**config.mk**
```make
export PLATFORM = asap7
export DESIGN_NAME = serial_add_sequencer
export DESIGN_NICKNAME = d
export VERILOG_FILES = /design/src/rtl/serial_cpu_pkg.sv /design/src/rtl/serial_full_adder.sv /design/src/rtl/serial_add_sequencer.sv
export SDC_FILE = /design/constraint.sdc
export NUM_CORES = 1
export LEC_CHECK = 0
export ABC_AREA = 1
export BUFFER_PORTS_ARGS = -buffer_cell BUFx2_ASAP7_75t_R
export CORE_AREA = 1 1 7.8 8
export CORNER = BC
export DETAILED_ROUTE_END_ITERATION = 8
export DIE_AREA = 0 0 8.8 9
export PLACE_DENSITY = 0.87
export SLEW_MARGIN = 20
export SYNTH_ARGS = -nofsm -noshare
export SYNTH_HDL_FRONTEND = slang
export SYNTH_SLANG_ARGS = --single-unit
```
**constraint.sdc**
```tcl
# times in ps, capacitances in fF
create_clock -name clk -period 250 [get_ports clk]
set_input_delay 25 -clock clk [delete_from_list [all_inputs] [get_ports clk]]
set_output_delay 25 -clock clk [all_outputs]
set_load 10 [all_outputs]
```
**src/rtl/serial_cpu_pkg.sv**
```systemverilog
// Shared definitions for the serial arithmetic blocks: FSM state type,
// default datapath width and the one-bit carry function.
package serial_cpu_pkg;

  localparam int unsigned DEFAULT_WIDTH = 8;

  typedef enum logic [1:0] {
    IDLE  = 2'd0,
    SHIFT = 2'd1,
    DONE  = 2'd2
  } state_e;

  function automatic logic majority(input logic x, input logic y, input logic z);
    return (x & y) | (x & z) | (y & z);
  endfunction

endpackage

```
**src/rtl/serial_full_adder.sv**
```systemverilog
// One-bit serial full adder: combinational sum/carry plus the carry flip-flop
// that links successive bit positions.
module serial_full_adder
  import serial_cpu_pkg::*;
(
  input  logic clk,
  input  logic rst,
  input  logic load,
  input  logic load_val,
  input  logic en,
  input  logic a,
  input  logic b,
  output logic sum,
  output logic carry_r,
  output logic carry_next
);

  assign sum        = a ^ b ^ carry_r;
  assign carry_next = majority(a, b, carry_r);

  // carry register: cleared by reset, preset on load, advanced once per bit
  always_ff @(posedge clk) begin
    if (rst) begin
      carry_r <= 1'b0;
    end else if (load) begin
      carry_r <= load_val;
    end else if (en) begin
      carry_r <= carry_next;
    end else begin
      carry_r <= carry_r;
    end
  end

endmodule

```
**src/rtl/serial_add_sequencer.sv**
```systemverilog
// Bit-serial add/subtract sequencer: loads two operands, streams them LSB-first
// through a one-bit adder and collects the parallel result.
module serial_add_sequencer
  import serial_cpu_pkg::*;
#(
  parameter int P_WIDTH = DEFAULT_WIDTH
) (
  input  logic               clk,
  input  logic               rst,
  input  logic               start,
  input  logic               sub,
  input  logic [P_WIDTH-1:0] op_a,
  input  logic [P_WIDTH-1:0] op_b,
  output logic               busy,
  output logic               done,
  output logic               shift_en,
  output logic               ser_a,
  output logic               ser_b,
  output logic               ser_sum,
  output logic               oe_n,
  output logic [P_WIDTH-1:0] result,
  output logic               carry_out,
  output logic               overflow
);

  localparam int CNT_W = $clog2(P_WIDTH) + 1;
  localparam logic [CNT_W-1:0] LAST_BIT = CNT_W'(P_WIDTH - 1);

  state_e             state_r;
  state_e             state_s;
  logic [P_WIDTH-1:0] a_r;
  logic [P_WIDTH-1:0] b_r;
  logic [P_WIDTH-1:0] result_r;
  logic [CNT_W-1:0]   cnt_r;
  logic               carry_out_r;
  logic               overflow_r;
  logic               accept_s;
  logic               shifting_s;
  logic               last_s;
  logic               sum_s;
  logic               carry_r;
  logic               carry_next_s;

  assign accept_s   = (state_r == IDLE) && start;
  assign shifting_s = (state_r == SHIFT);
  assign last_s     = shifting_s && (cnt_r == LAST_BIT);

  // subtraction is A + ~B + 1, so the carry is preset with sub on load
  serial_full_adder u_fa (
    .clk        (clk),
    .rst        (rst),
    .load       (accept_s),
    .load_val   (sub),
    .en         (shifting_s),
    .a          (a_r[0]),
    .b          (b_r[0]),
    .sum        (sum_s),
    .carry_r    (carry_r),
    .carry_next (carry_next_s)
  );

  // state register
  always_ff @(posedge clk) begin
    if (rst) begin
      state_r <= IDLE;
    end else begin
      state_r <= state_s;
    end
  end

  // next-state logic
  always_comb begin
    state_s = state_r;
    case (state_r)
      IDLE: begin
        if (start) state_s = SHIFT;
        else       state_s = IDLE;
      end
      SHIFT: begin
        if (cnt_r == LAST_BIT) state_s = DONE;
        else                   state_s = SHIFT;
      end
      DONE:    state_s = IDLE;
      default: state_s = IDLE;
    endcase
  end

  // output decode; serial bits are forced low outside SHIFT
  always_comb begin
    busy     = 1'b0;
    done     = 1'b0;
    shift_en = 1'b0;
    oe_n     = 1'b1;
    ser_a    = 1'b0;
    ser_b    = 1'b0;
    ser_sum  = 1'b0;
    case (state_r)
      IDLE: begin
        busy = 1'b0;
      end
      SHIFT: begin
        busy     = 1'b1;
        shift_en = 1'b1;
        ser_a    = a_r[0];
        ser_b    = b_r[0];
        ser_sum  = sum_s;
      end
      DONE: begin
        busy = 1'b1;
        done = 1'b1;
        oe_n = 1'b0;
      end
      default: begin
        busy = 1'b0;
      end
    endcase
  end

  // operand shifters, result collector, bit counter and status flags
  always_ff @(posedge clk) begin
    if (rst) begin
      a_r         <= '0;
      b_r         <= '0;
      result_r    <= '0;
      cnt_r       <= '0;
      carry_out_r <= 1'b0;
      overflow_r  <= 1'b0;
    end else if (accept_s) begin
      a_r   <= op_a;
      b_r   <= sub ? ~op_b : op_b;
      cnt_r <= '0;
    end else if (shifting_s) begin
      a_r      <= {1'b0, a_r[P_WIDTH-1:1]};
      b_r      <= {1'b0, b_r[P_WIDTH-1:1]};
      result_r <= {sum_s, result_r[P_WIDTH-1:1]};
      cnt_r    <= cnt_r + CNT_W'(1);
      if (last_s) begin
        // on the MSB, carry_r is the carry in and carry_next_s the carry out
        carry_out_r <= carry_next_s;
        overflow_r  <= carry_r ^ carry_next_s;
      end else begin
        carry_out_r <= carry_out_r;
        overflow_r  <= overflow_r;
      end
    end else begin
      a_r <= a_r;
    end
  end

  assign result    = result_r;
  assign carry_out = carry_out_r;
  assign overflow  = overflow_r;

endmodule

```
==> results_dict.tcl, run 1 <==
set metrics [dict create \
    setup_viol 0 \
    syn-num-nets 234 \
    cpLargestDelayFamily "simple AND/OR/NAND/NOR gates" \
    yosysMostFrequentCell "DFFHQNx1" \
    async_reset_ff_share_pct 0 \
    diodes 0 \
    htreeDepth 2 \
    postCtsResizedCells 0 \
    cellPowerDensity_nw_per_um2 15100 \
    swShare_pct 34.1 \
    grt_usage_pct 7.05 \
    initial_core_util_pct 59.1 \
    drv_cap 0 \
    seq_power_share_pct 48.2 \
    route.detailed.drc 0 \
    fin_util_pct 68.6 \
    startpoint "state_r[1]$_SDFF_PP0_" \
    fmax_ghz 4.37 \
    max-slew-margin-rel_pct 71.9 \
    overflow 0 \
    final_cells 303 \
    dp_slack_ps 62.3 \
    vias 1759 \
    viasPerCell 5.81 \
    hold_violations 0 \
    path_cells "NAND2x2 > NOR2x1 > BUFx2" \
    path_class "register to primary output" \
    seq_area_frac_synth_pct 35.7 \
    syn_area_per_cell_um2 0.126 \
    io_buffers 36 \
    synth-seq-cells 33 \
    globalplace.congestion 0.482 \
    netlist_top_cells_count "DFFHQNx1 (33), INVx1 (32), OAI21x1 (29), AOI21x1 (24), NOR2x1 (24)" \
    synth_flop_cell "DFFHQNx1" \
    setup_slack_ps 20.9 \
    grt_pass1_vias 1698 \
    netlist_area_um2 26.9 \
    grt_first_pass_wirelength_um 704 \
    wire_per_inst_um 1.32 \
    row_count 25 \
    min_period_ps 229 \
    ir_drop_v 0.00298 \
    cts_root_buffer "BUFx2" \
    max_stage_delay_ps 63 \
    reg2reg_depth 5 \
    final_nets 274 \
    dieArea_um2 79.2 \
    p_comb_share_pct 29.3 \
    critPathBufInv 1 \
    postSynthCellCount 213 \
    report.final.slew_viol_count 0 \
    start_kind "register" \
    cts_setup_buffers 0 \
    clock-sinks 33 \
    crit-reg2reg-capture "a_r[1]$_SDFFE_PP0P_" \
    coreArea_um2 45.6 \
    cp_num_cells 3 \
    yosysTopAreaCell "DFFHQNx1" \
    hold_ws_ps 1.49 \
    pin_count 37 \
    synth_warnings 1 \
    crit_end "ser_sum" \
    timing.reg2reg.setup_slack_ps 62 \
    wirelength_um 400 \
    drt_first_pass_iters 2 \
    fill_cells 267 \
    worstMarginPinSlew_ps 90.0 \
    cp-end-kind "primary output" \
    holdBufCountCts 5 \
    dp.cells 290 \
    min_path_type "primary input to register" \
    netlist_top_cells_area "DFFHQNx1 (36%), OAI21x1 (13%), AOI21x1 (10%), NOR2x1 (7.8%), OA21x2 (6.8%)" \
    drive_gt1_share_pct 34.8 \
    die_y_um 9 \
    grt_max_degree 22 \
    area_delta_synth_final_pct 16.1 \
    clkSlewWorstSetupHoldPaths_ps 21 \
    required_ps 225 \
    cts_tree "built" \
    leakage_nw 18.0 \
    fin_crit_sh_pct 91.6 \
    min_path_cells 3 \
    die_x_um 8.80 \
    setup_tns_ps 0 \
    clkLatencyLatePin_ps 37 \
    antenna_left 0 \
    critical_path_arrival_ps 204 \
    p_int_mw 0.310 \
    synth_top_area_share_pct 35.7 \
    crit_slowest_cell "DFFHQNx1" \
    r2r_start "state_r[1]$_SDFF_PP0_" \
    grt_setup_unrepaired "no" \
    p_switching_mw 0.160 \
    dp_hpwl_um 312 \
    numCtsBuffers 5 \
    path_max_fanout 21 \
    outcome "finished, final reports clean" \
    clk_path_buf_depth 2 \
    power_frac_clock_pct 22.4 \
    drt_iter0_drc 29 \
    synth_cell_types 21 \
    fin_worst_skew_ps 2.44 \
]
cell usage in the layout, fill, tap and decap left out:
master / count
NAND3x1: 3
BUFx4f: 1
DFFHQNx1: 33
XNOR2x2: 2
OR4x1: 1
NOR2x2: 2
AOI21x1: 24
BUFx3: 1
BUFx2: 48
OAI21x1: 29
INVx2: 3
INVx1: 32
XOR2x2: 7
INVx3: 1
AND2x2: 2
FAx1: 1
OA21x2: 18
AND3x1: 2
NAND2x2: 2
NAND2x1: 16
NOR2x1: 24
BUFx6f: 1
tightest hold or removal path, delay by kind of cell:
kind,cells,cell delay (ps)
buf+inv,1,11
compound gates,2,15
sequential cells by signal, indices dropped and copies added, names as in the netlist:
name and flops:
a_r 8, overflow 1, u_fa.carry_r 1, cnt_r 4, carry_out 1, result 8
b_r 8, state_r 2
power by group through the flow:
stage | sequential [mW] | clock [mW] | combinational [mW]
2_1_floorplan | 0.234 | 0 | 0.118
3_3_place_gp | 0.235 | 0 | 0.136
3_5_place_dp | 0.235 | 0 | 0.137
4_1_cts | 0.227 | 0.107 | 0.139
5_1_grt | 0.228 | 0.112 | 0.144
6_report | 0.227 | 0.106 | 0.138
through the flow:
stage / instance area [um2] / total power [mW]
after global placement: 30.3 / 0.370
final: 31.3 / 0.471
after global routing: 31.3 / 0.484
after CTS: 31.2 / 0.473
after detailed placement: 30.3 / 0.372
after floorplan: 26.9 / 0.352
cell families after synthesis:
family	synth area share, %
simple gates	18.6
buf+inv	9.75
flops	35.7
xor+xnor	5.36
fa+ha+maj	0.758
compound gates	29.8
layout make-up:
cell class | instances | area (um2) | share of cell area, %
multi-input combinational | 133 | 14.7 | 47.0
sequential | 33 | 9.62 | 30.8
timing repair buffer | 44 | 3.30 | 10.5
inverter | 36 | 1.65 | 5.27
tap | 50 | 1.46 | 4.66
clock buffer | 7 | 0.554 | 1.77
metal layers:
layer | vias to the layer above | part of all wire, % | wire (um) | global-route usage (%)
M1 | 746 | - | - | -
M2 | 923 | 39 | 154 | 14.5
M3 | 71 | 47 | 187 | 13.5
M4 | 19 | 9.0 | 36 | 2.60
M5 | 0 | 5.3 | 21 | 3.99
M6 | 0 | 0 | 0 | 0
M7 | - | 0 | 0 | 0
how the worst min path moves through the flow:
| stage | to | from | slack [ps] |
|---|---|---|---|
| after floorplan | a_r[1]$_SDFFE_PP0P_ | op_a[1] | 29 |
| after global placement | a_r[2]$_SDFFE_PP0P_ | op_a[2] | 42 |
| after detailed placement | a_r[5]$_SDFFE_PP0P_ | op_a[5] | 42 |
| after CTS | a_r[3]$_SDFFE_PP0P_ | op_a[3] | 0.1 |
| after global routing | a_r[1]$_SDFFE_PP0P_ | op_a[1] | 0.2 |
| final | a_r[1]$_SDFFE_PP0P_ | op_a[1] | 1 |
No activity file was read; power rests on OpenSTA's default activity.
==> run 2: changes to the inputs <==
CORE_AREA = 1 1 8.1 8.3   (was 1 1 7.8 8)
DIE_AREA = 0 0 9.1 9.3   (was 0 0 8.8 9)
PLACE_DENSITY = 0.81   (was 0.87)
clock period = 230 ps   (was 250 ps; I/O delays follow)
==> results_dict.tcl, run 2 (synthesized netlist as in run 1, its figures left out) <==
set metrics [dict create \
    outcome "finished, final reports clean" \
    vias 1755 \
    grt_pass1_vias 1701 \
    start_kind "register" \
    cp-end-kind "primary output" \
    clk_path_buf_depth 2 \
    crit_slowest_cell "FAx1" \
    swShare_pct 34.2 \
    design_area_um2 31.7 \
    io_buffers 36 \
    seq_power_share_pct 48.0 \
    path_cells "INVx1 > FAx1 > NOR2x1 > BUFx2" \
    grt_usage_pct 6.50 \
    hold_violations 0 \
    cts_setup_buffers 0 \
    grt_setup_unrepaired "no" \
    setup_tns_ps 0 \
    drv_cap 0 \
    dp.cells 294 \
    htreeDepth 2 \
    min_period_ps 218 \
    globalplace.congestion 0.495 \
    critPathBufInv 2 \
    die_y_um 9.30 \
    required_ps 207 \
    coreArea_um2 49.7 \
    min_path_type "primary input to register" \
    die_x_um 9.10 \
    seqCellArea_um2 9.62 \
    report.final.slew_viol_count 0 \
    final_nets 277 \
    wirelength_um 398 \
    row_count 26 \
    cellPowerDensity_nw_per_um2 16200 \
    clkSlewWorstSetupHoldPaths_ps 22 \
    final_cells 308 \
    dp_hpwl_um 312 \
    initial_core_util_pct 54.2 \
    path_class "register to primary output" \
    drt_first_pass_iters 2 \
    critical_path_arrival_ps 195 \
    multi_input_area_um2 14.8 \
    worstMarginPinSlew_ps 91.0 \
    overflow 0 \
    reg2reg_depth 5 \
    crit-reg2reg-capture "cnt_r[0]$_SDFFE_PP0P_" \
    pin_count 37 \
    mostFrequentLayoutCell "BUFx2" \
    antenna_left 0 \
    whs_endpoint "a_r[1]$_SDFFE_PP0P_" \
    grt_first_pass_wirelength_um 695 \
    cts_root_buffer "BUFx2" \
    dp_slack_ps 41.3 \
    clkLatencyLatePin_ps 37 \
    clock-sinks 33 \
    leakage_nw 18.3 \
    timing.reg2reg.setup_slack_ps 49 \
    p_comb_share_pct 29.6 \
    area_delta_synth_final_pct 17.7 \
    drive_gt1_share_pct 36.3 \
    numCtsBuffers 5 \
    viasPerCell 5.70 \
    grt_max_degree 21 \
    diodes 0 \
    power_mw 0.515 \
    r2r_start "state_r[0]$_SDFF_PP0_" \
    ir_drop_v 0.00304 \
    final_cell_mix "BUFx2 (49), DFFHQNx1 (33), INVx1 (32)" \
    fin_crit_sh_pct 94.7 \
    cts_tree "built" \
    setup_viol 0 \
    fmax_ghz 4.59 \
    min_path_cells 4 \
    cpLargestDelayFamily "adder cells" \
    p_switching_mw 0.176 \
    fin_worst_skew_ps 3.02 \
    setup_slack_ps 12.1 \
    wire_per_inst_um 1.29 \
    p_int_mw 0.339 \
    route.detailed.drc 0 \
    path_max_fanout 3 \
    power_frac_clock_pct 22.5 \
    drt_iter0_drc 5 \
    max-slew-margin-rel_pct 71.6 \
    fill_cells 290 \
    worstHoldStart "op_a[1]" \
    placed_area_um2 30.6 \
    dieArea_um2 84.6 \
    max_stage_delay_ps 55 \
]
-- run 2: cell count changes in the layout (fill, tap and decap cells not counted) --
| cell | delta |
|---|---|
| BUFx3 | +2 |
| BUFx2 | +1 |
| NAND2x1 | -1 |
| NAND2x2 | +1 |
| NOR2x1 | -1 |
| NOR2x2 | +1 |
-- run 2: area by class of cell --
cell class | count | area share (%)
repair buffers | 47 | 11.2
clock buffers | 7 | 1.75
inverters | 36 | 5.20
well taps | 52 | 4.79
flip-flops and latches | 33 | 30.4
multi-input cells | 133 | 46.7
-- run 2: worst max-delay path by stage --
stage,slack [ps],cells after the start,startpoint,endpoint
6_report,12,4,b_r[0]$_SDFFE_PP0P_,ser_sum
5_1_grt,2,4,b_r[0]$_SDFFE_PP0P_,ser_sum
4_1_cts,6,3,state_r[1]$_SDFF_PP0_,shift_en
3_5_place_dp,41,5,state_r[1]$_SDFF_PP0_,cnt_r[2]$_SDFFE_PP0P_
3_3_place_gp,44,5,state_r[1]$_SDFF_PP0_,cnt_r[2]$_SDFFE_PP0P_
2_1_floorplan,1,5,state_r[0]$_SDFF_PP0_,busy
-- run 2: through the flow --
step	util, %	hold slack [ps]
global placement	61.5	39.9
floorplan	-	27.0
detailed placement	61.5	40.1
finish	63.8	10.4
global route	63.8	9.05
CTS	63.7	9.58
-- run 2: layer usage --
| layer | vias to the layer above | GRT usage [%] | wire length (um) |
|---|---|---|---|
| M2 | 913 | 14.3 | 162 |
| M3 | 73 | 11.7 | 173 |
| M1 | 752 | - | - |
| M7 | - | 0 | 0 |
| M6 | 0 | 0 | 0 |
| M5 | 0 | 3.15 | 21 |
| M4 | 17 | 2.92 | 40 |
-- run 2: power groups by stage --
stage / sequential, mW / clock [mW] / combinational, mW
after global placement: 0.255 / 0 / 0.149
after global routing: 0.248 / 0.123 / 0.159
after floorplan: 0.254 / 0 / 0.128
final: 0.247 / 0.116 / 0.152
after detailed placement: 0.255 / 0 / 0.150
after CTS: 0.247 / 0.117 / 0.153
-- run 2: worst min-delay path, cell delays in order --
cell	delay, ps
BUFx2	10
BUFx2	13
OAI21x1	9
AOI21x1	6
-- run 2: repair_timing --
action                     4_1_cts  5_1_grt
hold endpoints to repair         7        0
setup endpoints to repair        0        1
resized for setup                0        1
hold buffers                     7        0
==> run 3: changes to the inputs <==
PLACE_DENSITY = 0.8   (was 0.81)
==> results_dict.tcl, run 3 (synthesized netlist as in run 1, its figures left out) <==
set metrics [dict create \
    power_mw 0.515 \
    outcome "finished, final reports clean" \
    clk_path_buf_depth 2 \
    initial_core_util_pct 54.2 \
    min_path_cells 2 \
    fmax_ghz 4.60 \
    drv_cap 0 \
    timing.reg2reg.setup_slack_ps 50 \
    worstHoldStart "rst" \
    worstMarginPinSlew_ps 79.7 \
    setup_slack_ps 12.6 \
    diodes 0 \
    cp-end-kind "primary output" \
    coreArea_um2 49.7 \
    numCtsBuffers 5 \
    wl_m4_um 36 \
    htreeDepth 2 \
    min_path_type "primary input to register" \
    wire_per_inst_um 1.29 \
    globalplace.congestion 0.499 \
    final_nets 279 \
    critical_path_arrival_ps 194 \
    path_max_fanout 3 \
    grt_pass1_vias 1745 \
    cts_root_buffer "BUFx2" \
    route.detailed.drc 0 \
    fin_crit_sh_pct 94.5 \
    wirelength_um 402 \
    leakage_nw 18.4 \
    required_ps 207 \
    design_area_um2 31.8 \
    path_cells "INVx1 > FAx1 > NOR2x1 > BUFx2" \
    max_stage_delay_ps 50 \
    cellPowerDensity_nw_per_um2 16200 \
    path_class "register to primary output" \
    clock-sinks 33 \
    grt_usage_pct 6.71 \
    hold_violations 0 \
    grt_setup_unrepaired "no" \
    drt_first_pass_iters 2 \
    crit_slowest_cell "FAx1" \
    mostFrequentLayoutCell "BUFx2" \
    min_period_ps 217 \
    m2_length_um 157 \
    report.final.slew_viol_count 0 \
    whs_endpoint "b_r[3]$_SDFFE_PP0P_" \
    dp_hpwl_um 310 \
    vias 1721 \
    area_delta_synth_final_pct 18.2 \
    max-slew-margin-rel_pct 75.1 \
    pin_count 37 \
    wl_m3_um 186 \
    dieArea_um2 84.6 \
    placed_area_um2 30.7 \
    setup_viol 0 \
    die_x_um 9.10 \
    dp_slack_ps 40.8 \
    antenna_left 0 \
    final_cell_mix "BUFx2 (51), DFFHQNx1 (33), INVx1 (32)" \
    reg2reg_depth 5 \
    crit-reg2reg-capture "cnt_r[0]$_SDFFE_PP0P_" \
    io_buffers 36 \
    die_y_um 9.30 \
    grt_first_pass_wirelength_um 724 \
    fin_worst_skew_ps 2.84 \
    viasPerCell 5.53 \
    grt_max_degree 20 \
    drive_gt1_share_pct 37.1 \
    cts_tree "built" \
    fin_util_pct 64.1 \
    drt_iter0_drc 27 \
    row_count 26 \
    r2r_start "state_r[0]$_SDFF_PP0_" \
    overflow 0 \
    setup_tns_ps 0 \
    clkSlewWorstSetupHoldPaths_ps 20 \
    clkLatencyLatePin_ps 37 \
    start_kind "register" \
    ir_drop_v 0.00354 \
]
## run 3: cell types whose count changed in the layout (fill, tap and decap cells not counted)
cell / previous run / this run
BUFx6f: 1 / 0
BUFx3: 3 / 6
BUFx2: 49 / 51
BUFx4f: 1 / 0
## run 3: area by class of cell
cell class,instances,area (um2)
repair buffers,49,3.66
fillers,280,17.8
multi-input cells,133,14.8
clock buffers,8,0.583
inverters,36,1.65
flip-flops and latches,33,9.62
well taps,52,1.52
## run 3: metal layers
| metal | part of all wire, % | global-route usage (%) |
|---|---|---|
| M6 | 0 | 0 |
| M3 | 46 | 12.6 |
| M4 | 9.0 | 2.41 |
| M5 | 5.0 | 3.55 |
| M7 | 0 | 0 |
| M2 | 39 | 14.4 |
## run 3: timing repair
action | CTS | global route
hold endpoints to repair | 7 | 0
setup endpoints to repair | 0 | 1
setup buffers | 0 | 0
gates resized for setup | 0 | 1
hold buffers | 7 | 0
## run 3: worst max-delay path, delay by kind of cell (launching register included)
kind	cells	cell delay (ps)
buffers and inverters	2	48
AND/OR/NAND/NOR	1	16
flip-flops	1	43
adder cells (fa/ha/maj)	1	50
## run 3: stage by stage
stage	hold slack (ps)	std cells
global route	9.50	311
global placement	40.2	296
CTS	9.07	311
detailed placement	40.3	296
finish	9.06	311
floorplan	27.0	213
## run 3: where the power goes
group / internal [mW] / leakage, nW / switching [mW]
logic: 0.0582 / 12.7 / 0.0945
registers: 0.236 / 5.36 / 0.0110
clock network: 0.0458 / 0.348 / 0.0691
total: 0.340 / 18.4 / 0.175
## run 3: worst max-delay path by stage
stage / startpoint / end / slack, ps / depth (start not counted)
finish: b_r[0]$_SDFFE_PP0P_ / ser_sum / 13 / 4
detailed placement: state_r[1]$_SDFF_PP0_ / cnt_r[2]$_SDFFE_PP0P_ / 41 / 5
global route: b_r[0]$_SDFFE_PP0P_ / ser_sum / 2 / 4
floorplan: state_r[0]$_SDFF_PP0_ / busy / 1 / 5
CTS: state_r[1]$_SDFF_PP0_ / shift_en / 6 / 3
global placement: state_r[1]$_SDFF_PP0_ / cnt_r[2]$_SDFFE_PP0P_ / 45 / 5
